[src/rtl/equiv_pkg.sv]
// Shared types and helpers for the exhaustive equivalence checker.
// Latency: n/a (declarations only).
// Backpressure: n/a.
package equiv_pkg;

  typedef enum logic [1:0] {
    ST_IDLE = 2'd0,
    ST_RUN  = 2'd1,
    ST_DONE = 2'd2
  } state_t;

  // Width of the dwell counter: enough bits for 0..dwell-1, never zero bits.
  function automatic int ctr_w(input int dwell);
    return (dwell <= 1) ? 1 : $clog2(dwell);
  endfunction

endpackage

[src/rtl/equiv_sweep_ctr.sv]
// Dwell counter plus stimulus counter; flags the compare cycle and the last vector.
// Latency: cmp_now/last_vec are combinational from the counter registers.
// Backpressure: en low freezes both counters; clr zeroes them and wins over en.
module equiv_sweep_ctr #(
  parameter int IN_W  = 2,
  parameter int DWELL = 10
) (
  input  logic            clk,
  input  logic            rst,
  input  logic            clr,
  input  logic            en,
  output logic [IN_W-1:0] stim,
  output logic            cmp_now,
  output logic            last_vec
);
  import equiv_pkg::*;

  localparam int            CW       = ctr_w(DWELL);
  localparam logic [CW-1:0] LAST_CNT = CW'(DWELL - 1);

  logic [CW-1:0] dwell_cnt;

  // cmp_now is not gated by en so the owner can use it to decide whether to advance.
  assign cmp_now  = (dwell_cnt == LAST_CNT);
  assign last_vec = (stim == {IN_W{1'b1}});

  // Count dwell cycles; on the final one step to the next vector.
  always_ff @(posedge clk) begin
    if (rst || clr) begin
      dwell_cnt <= '0;
      stim      <= '0;
    end else if (en) begin
      if (cmp_now) begin
        dwell_cnt <= '0;
        stim      <= stim + IN_W'(1);
      end else begin
        dwell_cnt <= dwell_cnt + CW'(1);
      end
    end
  end

endmodule

[config.mk]
export PLATFORM = asap7
export DESIGN_NAME = equiv_sweep_ctr
export DESIGN_NICKNAME = d
export VERILOG_FILES = /design/src/rtl/equiv_pkg.sv /design/src/rtl/equiv_sweep_ctr.sv
export SDC_FILE = /design/constraint.sdc
export NUM_CORES = 1
export LEC_CHECK = 0
export BUFFER_PORTS_ARGS = -buffer_cell BUFx2_ASAP7_75t_R
export CORE_AREA = 1 1 5.1 5.3
export CORNER = BC
export CTS_CLUSTER_DIAMETER = 40
export DETAILED_ROUTE_END_ITERATION = 6
export DIE_AREA = 0 0 6.1 6.3
export GPL_ROUTABILITY_DRIVEN = 0
export SYNTH_ARGS = -nofsm -noshare
export SYNTH_HDL_FRONTEND = slang
export SYNTH_SLANG_ARGS = --single-unit
[constraint.sdc]
# times in ps, capacitances in fF
create_clock -name clk -period 197 [get_ports clk]
set_clock_uncertainty 10 [all_clocks]
set_input_delay 0 -clock clk [delete_from_list [all_inputs] [get_ports clk]]
set_output_delay 0 -clock clk [all_outputs]
set_load 0.5 [all_outputs]
==> impl_metrics.env, run 1 <==
export IMPL_postSynthAreaPerCell_um2=0.135
export IMPL_leakagePower_nw=3.81
export IMPL_start_util_pct=28.7
export IMPL_ios=8
export IMPL_ys_warn_count=1
export IMPL_grt_pass1_vias=335
export IMPL_maxCapViolations=0
export IMPL_cts_tree="done"
export IMPL_area_growth_pct=41.8
export IMPL_ant_nets=0
export IMPL_clock_fmax_mhz=6740
export IMPL_crit_type="reg2reg"
export IMPL_netlist_area_um2=4.71
export IMPL_syn_nets=39
export IMPL_cp_end_kind="flop"
export IMPL_tightest_slew_ps=42.2
export IMPL_ys_seq_area_share_pct=37.2
export IMPL_power_density_mw_per_mm2=14000
export IMPL_root_buffer="BUFx2"
export IMPL_ys_seq_elements=6
export IMPL_crit_arrival_ps=157
export IMPL_slew_violations=0
export IMPL_nets=56
export IMPL_cts_setup_buffers=0
export IMPL_route_detailed_drc=0
export IMPL_slew_headroom_pct=86.8
export IMPL_wl_per_cell_um=0.938
export IMPL_cp_max_fo=6
export IMPL_overflow=0
export IMPL_die_x_um=6.10
export IMPL_dieArea_um2=38.4
export IMPL_clockBufferDepth=2
export IMPL_start_kind="flop"
export IMPL_finalSetupViolCount=0
export IMPL_num_fill_cells=96
export IMPL_clock_latency_ps=27
export IMPL_min_period_over_period_pct=75.3
export IMPL_utilization_pct=40.7
export IMPL_core_um2=16.4
export IMPL_ys_types=16
export IMPL_clkSinkCount=6
export IMPL_synth_largest_area_cell="DFFHQNx1"
export IMPL_drt_iter0_drc=1
export IMPL_vias=341
export IMPL_hold_viol_final=0
export IMPL_setup_tns_ps=0
export IMPL_grt_max_degree=7
export IMPL_placementRows=15
export IMPL_die_h_um=6.30
export IMPL_post_cts_resize_count=0
export IMPL_netlist_instances=35
export IMPL_drive_gt1_share_pct=62.0
export IMPL_path_clk_slew_ps=10
export IMPL_period_minus_slack_ps=148
export IMPL_vdd_ir_drop_worst_mv=3.43
export IMPL_drt_total_wl_um=75
export IMPL_grt_pass1_wl_um=128
export IMPL_num_antenna_cells=0
export IMPL_vias_per_cell=4.26
export IMPL_port_buffer_count=7
export IMPL_dp_hpwl_um=56.6
export IMPL_htree_num_levels=1
export IMPL_required_ps=206
export IMPL_netlist_area_leader_share_pct=37.2
export IMPL_numCtsBuffers=3
export IMPL_synthTopCellsByArea="DFFHQNx1, OA21x2, AND5x2"
export IMPL_rsz0062_at_grt="false"
export IMPL_drtPass1Iterations=2
export IMPL_outcome="finished clean"
export IMPL_grt_usage_pct=2.92
export IMPL_hold_path_class="in2reg"
## path summary, 6_finish.rpt
kind / startpoint / slack (ps) / cells after the start / endpoint
worst min-delay path: rst / 2 / 4 / stim[1]
worst max-delay path: dwell_cnt[0] / 49 / 4 / stim[1]
worst max register to register: dwell_cnt[0] / 49 / 4 / stim[1]
worst min register to register: stim[0] / 41 / 2 / stim[0]
## where the power goes
group	total, mW	leakage [nW]	internal (mW)	switching [mW]
clock network	0.0377	0.130	0.0203	0.0175
registers	0.0477	0.988	0.0468	0.000885
logic	0.00793	2.69	0.00428	0.00365
total	0.0933	3.81	0.0713	0.0220
## cell type report
type | count | area, µm² | share of cell area [%]
clock buffers | 3 | 0.219 | 3.28
inverters | 6 | 0.321 | 4.80
multi-input cells | 23 | 2.64 | 39.5
flip-flops and latches | 6 | 1.75 | 26.2
well taps | 30 | 0.875 | 13.1
repair buffers | 12 | 0.875 | 13.1
## cell usage after synthesis
master    n
AND3x1    2
AND4x2    2
INVx2     1
OA211x2   1
OR4x2     1
INVx1     4
INVx4     1
NAND2x1   1
AOI21x1   2
XNOR2x2   1
AND2x2    2
NOR2x1    3
AND5x2    1
XNOR2x1   1
OA21x2    6
DFFHQNx1  6
## per-stage QoR
step                hold WS, ps  cells  power [mW]  instance area (µm²)  setup slack, ps
floorplan                  1.86     35      0.0526                 4.71             48.5
global placement           21.2     72      0.0551                 6.09             45.6
detailed placement         21.2     72      0.0550                 6.09             45.1
CTS                        2.04     80      0.0944                 6.68             48.8
global route               2.38     80      0.0967                 6.68             46.2
finish                     1.63     80      0.0933                 6.68             48.6
## cells in the final DEF, fill, tap and decap left out
master / Yosys / routed
AND2x2: 2 / 2
DFFHQNx1: 6 / 6
INVx4: 1 / 1
AOI21x1: 2 / 2
AND3x1: 2 / 2
OR4x2: 1 / 1
AND5x2: 1 / 1
NOR2x1: 3 / 3
OA211x2: 1 / 1
AND4x2: 2 / 2
INVx2: 1 / 1
XNOR2x2: 1 / 1
OA21x2: 6 / 6
INVx1: 4 / 4
NAND2x1: 1 / 1
XNOR2x1: 1 / 1
BUFx2: 0 / 15
## kinds of logic after synthesis
family / count (synthesis) / synth area share (%)
buf+inv: 6 / 6.81
xor+xnor: 2 / 7.12
compound gates: 9 / 20.4
simple gates: 12 / 28.5
flops: 6 / 37.2
## layer usage
metal	routed length [µm]	GRT usage, %	part of all wire [%]	vias up
M1	-	-	-	149
M6	0	0	0	0
M4	13	3.44	17	6
M2	29	5.52	39	163
M3	28	4.23	37	23
M5	3	1.74	4.0	0
M7	0	0	0	-
## flip-flops by register name, summed over array words and instances, names as in the netlist
name       cells
stim           2
dwell_cnt      4
## what timing repair did
action / in CTS / in global routing
hold buffers: 5 / 0
endpoints found under the setup margin: 0 / 0
endpoints found under the hold margin: 6 / 0
## critical path, cell delays in order, from the launching register on
cell and delay [ps]:
DFFHQNx1 49, INVx4 12, AND5x2 34, AND3x1 19
OA21x2 15
No activity file was read; power rests on OpenSTA's default activity.
==> run 2: changes to the inputs <==
- ABC_AREA: unset -> 1
- clock period: 197 -> 134 ps (I/O delays scaled with it)
==> run 2 against run 1 <==
Compared with the run above:
- core utilization up 9.4 points
- count of clock-buffer cells in the layout stayed put
- final area rose by 23%
- critical endpoint is now stim[0]
- critical path type unchanged
- fmax rose by 13%
- combinational power increased by 120%
- the run now ends with hold timing unresolved
- highest routed layer unchanged
- sequential share of layout area is 4.4 points lower
==> impl_metrics.env, run 2 <==
export IMPL_ios=8
export IMPL_drt_total_wl_um=75
export IMPL_tightest_slew_ps=29.6
export IMPL_period_minus_slack_ps=131
export IMPL_crit_chain="BUFx6f, NOR2x2, NAND3x2, AND2x2, NOR2x2"
export IMPL_rr_worst_depth=5
export IMPL_netlist_area_um2=5.60
export IMPL_vias_per_cell=4.08
export IMPL_htree_num_levels=1
export IMPL_area_growth_pct=46.9
export IMPL_final_cell_mix="BUFx2, NOR2x1, BUFx3"
export IMPL_crit_end="stim[0]"
export IMPL_hold_path_class="in2reg"
export IMPL_regMostFlops="dwell_cnt"
export IMPL_final_common_cell="BUFx2"
export IMPL_clock_latency_ps=27
export IMPL_hold_slack_ps=-0.633
export IMPL_drive_gt1_share_pct=65.0
export IMPL_top_regs="dwell_cnt (4), stim (2)"
export IMPL_rsz0062_at_grt="true"
export IMPL_intPower_mw=0.108
export IMPL_crit_type="reg2reg"
export IMPL_drt_iter0_drc=2
export IMPL_violations="hold timing"
export IMPL_slew_violations=0
export IMPL_maxCapViolations=0
export IMPL_clock_fmax_mhz=7610
export IMPL_wl_per_cell_um=0.833
export IMPL_crit_top_cell="NOR2x2"
export IMPL_netlist_instances=41
export IMPL_required_ps=144
export IMPL_grt_pass1_wl_um=126
export IMPL_setup_tns_ps=0
export IMPL_dp_hpwl_um=61.5
export IMPL_synth_most_common_cell="DFFHQNx1"
export IMPL_largest_register_ffs=4
export IMPL_core_um2=16.4
export IMPL_postSynthAreaPerCell_um2=0.137
export IMPL_placementRows=15
export IMPL_nets=66
export IMPL_ys_seq_elements=6
export IMPL_clockBufferDepth=2
export IMPL_grt_pass1_vias=350
export IMPL_cp_max_fo=4
export IMPL_hold_viol_final=1
export IMPL_synthArstFlopShare_pct=0
export IMPL_pre_cts_ws_ps=-0.684
export IMPL_place_inst=80
export IMPL_cp_end_kind="flop"
export IMPL_numCtsBuffers=3
export IMPL_die_h_um=6.30
export IMPL_clkPwrFrac_pct=38.1
export IMPL_die_x_um=6.10
export IMPL_utilization_pct=50.1
export IMPL_num_fill_cells=95
export IMPL_worst_path_max_delay_cell="DFFHQNx2"
export IMPL_leakagePower_nw=5.97
export IMPL_ys_types=19
export IMPL_num_antenna_cells=0
export IMPL_path_clk_slew_ps=10
export IMPL_grt_max_degree=6
export IMPL_reg2reg_to="stim[0]"
export IMPL_place_area_um2=7.22
export IMPL_crit_arrival_ps=141
export IMPL_crit_path_start="dwell_cnt[0]"
export IMPL_ys_warn_count=1
export IMPL_root_buffer="BUFx2"
export IMPL_postLayoutCellArea_um2=8.22
export IMPL_ant_nets=0
export IMPL_slowest_delay_ps=48
export IMPL_start_util_pct=34.1
export IMPL_rrSetupSlack_ps=3
export IMPL_power_switching_mw=0.0346
export IMPL_synth_common_cells="DFFHQNx1, NAND2x1, NOR2x1"
export IMPL_hp_start="rst"
export IMPL_overflow=0
export IMPL_slew_headroom_pct=90.8
export IMPL_setup_ws_ps=2.65
export IMPL_min_period_over_period_pct=98.0
export IMPL_cts_tree="done"
export IMPL_clkSinkCount=6
export IMPL_power_density_mw_per_mm2=17300
export IMPL_vdd_ir_drop_worst_mv=4.21
export IMPL_drtPass1Iterations=2
export IMPL_syn_nets=45
export IMPL_seqPwrFrac_pct=49.4
export IMPL_r2r_start="dwell_cnt[0]"
export IMPL_yosys_most_used_dff="DFFHQNx1"
export IMPL_netlist_area_leader_share_pct=31.3
export IMPL_ys_seq_area_share_pct=31.3
export IMPL_vias=367
export IMPL_route_detailed_drc=0
export IMPL_p_comb_share_pct=12.5
export IMPL_start_kind="flop"
export IMPL_synth_largest_area_cell="DFFHQNx1"
export IMPL_port_buffer_count=7
export IMPL_synthTopCellsByArea="DFFHQNx1, NOR2x2, NAND2x1"
export IMPL_dieArea_um2=38.4
export IMPL_grt_usage_pct=2.75
export IMPL_outcome="complete, but fails checks"
export IMPL_finalSetupViolCount=0
export IMPL_switching_share_pct=24.3
export IMPL_final_cells=90
## run 2: area by class of cell
type / instances / area [µm²] / area share, %
inverter: 5 / 0.248 / 3.01
timing repair buffer: 17 / 1.46 / 17.7
sequential: 6 / 1.79 / 21.8
tap: 30 / 0.875 / 10.6
clock buffer: 3 / 0.219 / 2.66
multi-input combinational: 29 / 3.63 / 44.1
## run 2: timing repair
| action | 4_1_cts | 5_1_grt |
|---|---|---|
| endpoints found under the setup margin | 1 | 2 |
| setup buffers | 2 | 2 |
| pin swaps | 0 | 2 |
| resized for setup | 2 | 3 |
| endpoints found under the hold margin | 6 | 0 |
| hold buffers | 3 | 0 |
## run 2: worst min path at each step
| stage | endpoint | slack [ps] | cells after the start |
|---|---|---|---|
| finish | stim[0] | -0.6 | 5 |
| floorplan | stim[0] | 6 | 3 |
| global placement | stim[0] | 20 | 4 |
| global route | stim[0] | 0.6 | 5 |
| detailed placement | stim[0] | 20 | 4 |
| CTS | stim[0] | 0.2 | 5 |
## run 2: power by group through the flow
| stage | Clock [mW] | Sequential, mW | Combinational [mW] |
|---|---|---|---|
| CTS | 0.0545 | 0.0702 | 0.0176 |
| detailed placement | 0 | 0.0719 | 0.0140 |
| global route | 0.0573 | 0.0703 | 0.0185 |
| floorplan | 0 | 0.0719 | 0.0118 |
| global placement | 0 | 0.0719 | 0.0140 |
| finish | 0.0542 | 0.0703 | 0.0178 |
## run 2: kinds of logic (layout without fill, tap and decap cells)
group                  Yosys count  count (layout)  synth area share (%)
flip-flops                       6               6                  31.3
buffers and inverters            6              25                  5.99
AND/OR/NAND/NOR                 22              22                  47.1
XOR/XNOR                         2               2                  5.73
AO/OA/AOI/OAI                    5               5                  9.90
## run 2: worst max-delay path: cells and delay by family, from the launching register on
family | cells | cell delay [ps]
simple gates | 4 | 48
buf+inv | 1 | 17
flops | 1 | 48
## run 2: stage by stage
| stage | total power, mW | hold slack [ps] |
|---|---|---|
| floorplan | 0.0837 | 5.73 |
| global placement | 0.0860 | 20.4 |
| detailed placement | 0.0859 | 20.1 |
| CTS | 0.142 | 0.160 |
| global route | 0.146 | 0.602 |
| finish | 0.142 | -0.633 |
## run 2: layer usage
metal / track usage (%) / wire [µm] / vias to the layer above
M6: 0 / 0 / 0
M1: - / - / 162
M3: 4.07 / 33 / 11
M7: 0 / 0 / -
M5: 2.61 / 5 / 0
M4: 1.72 / 6 / 6
M2: 5.53 / 30 / 188
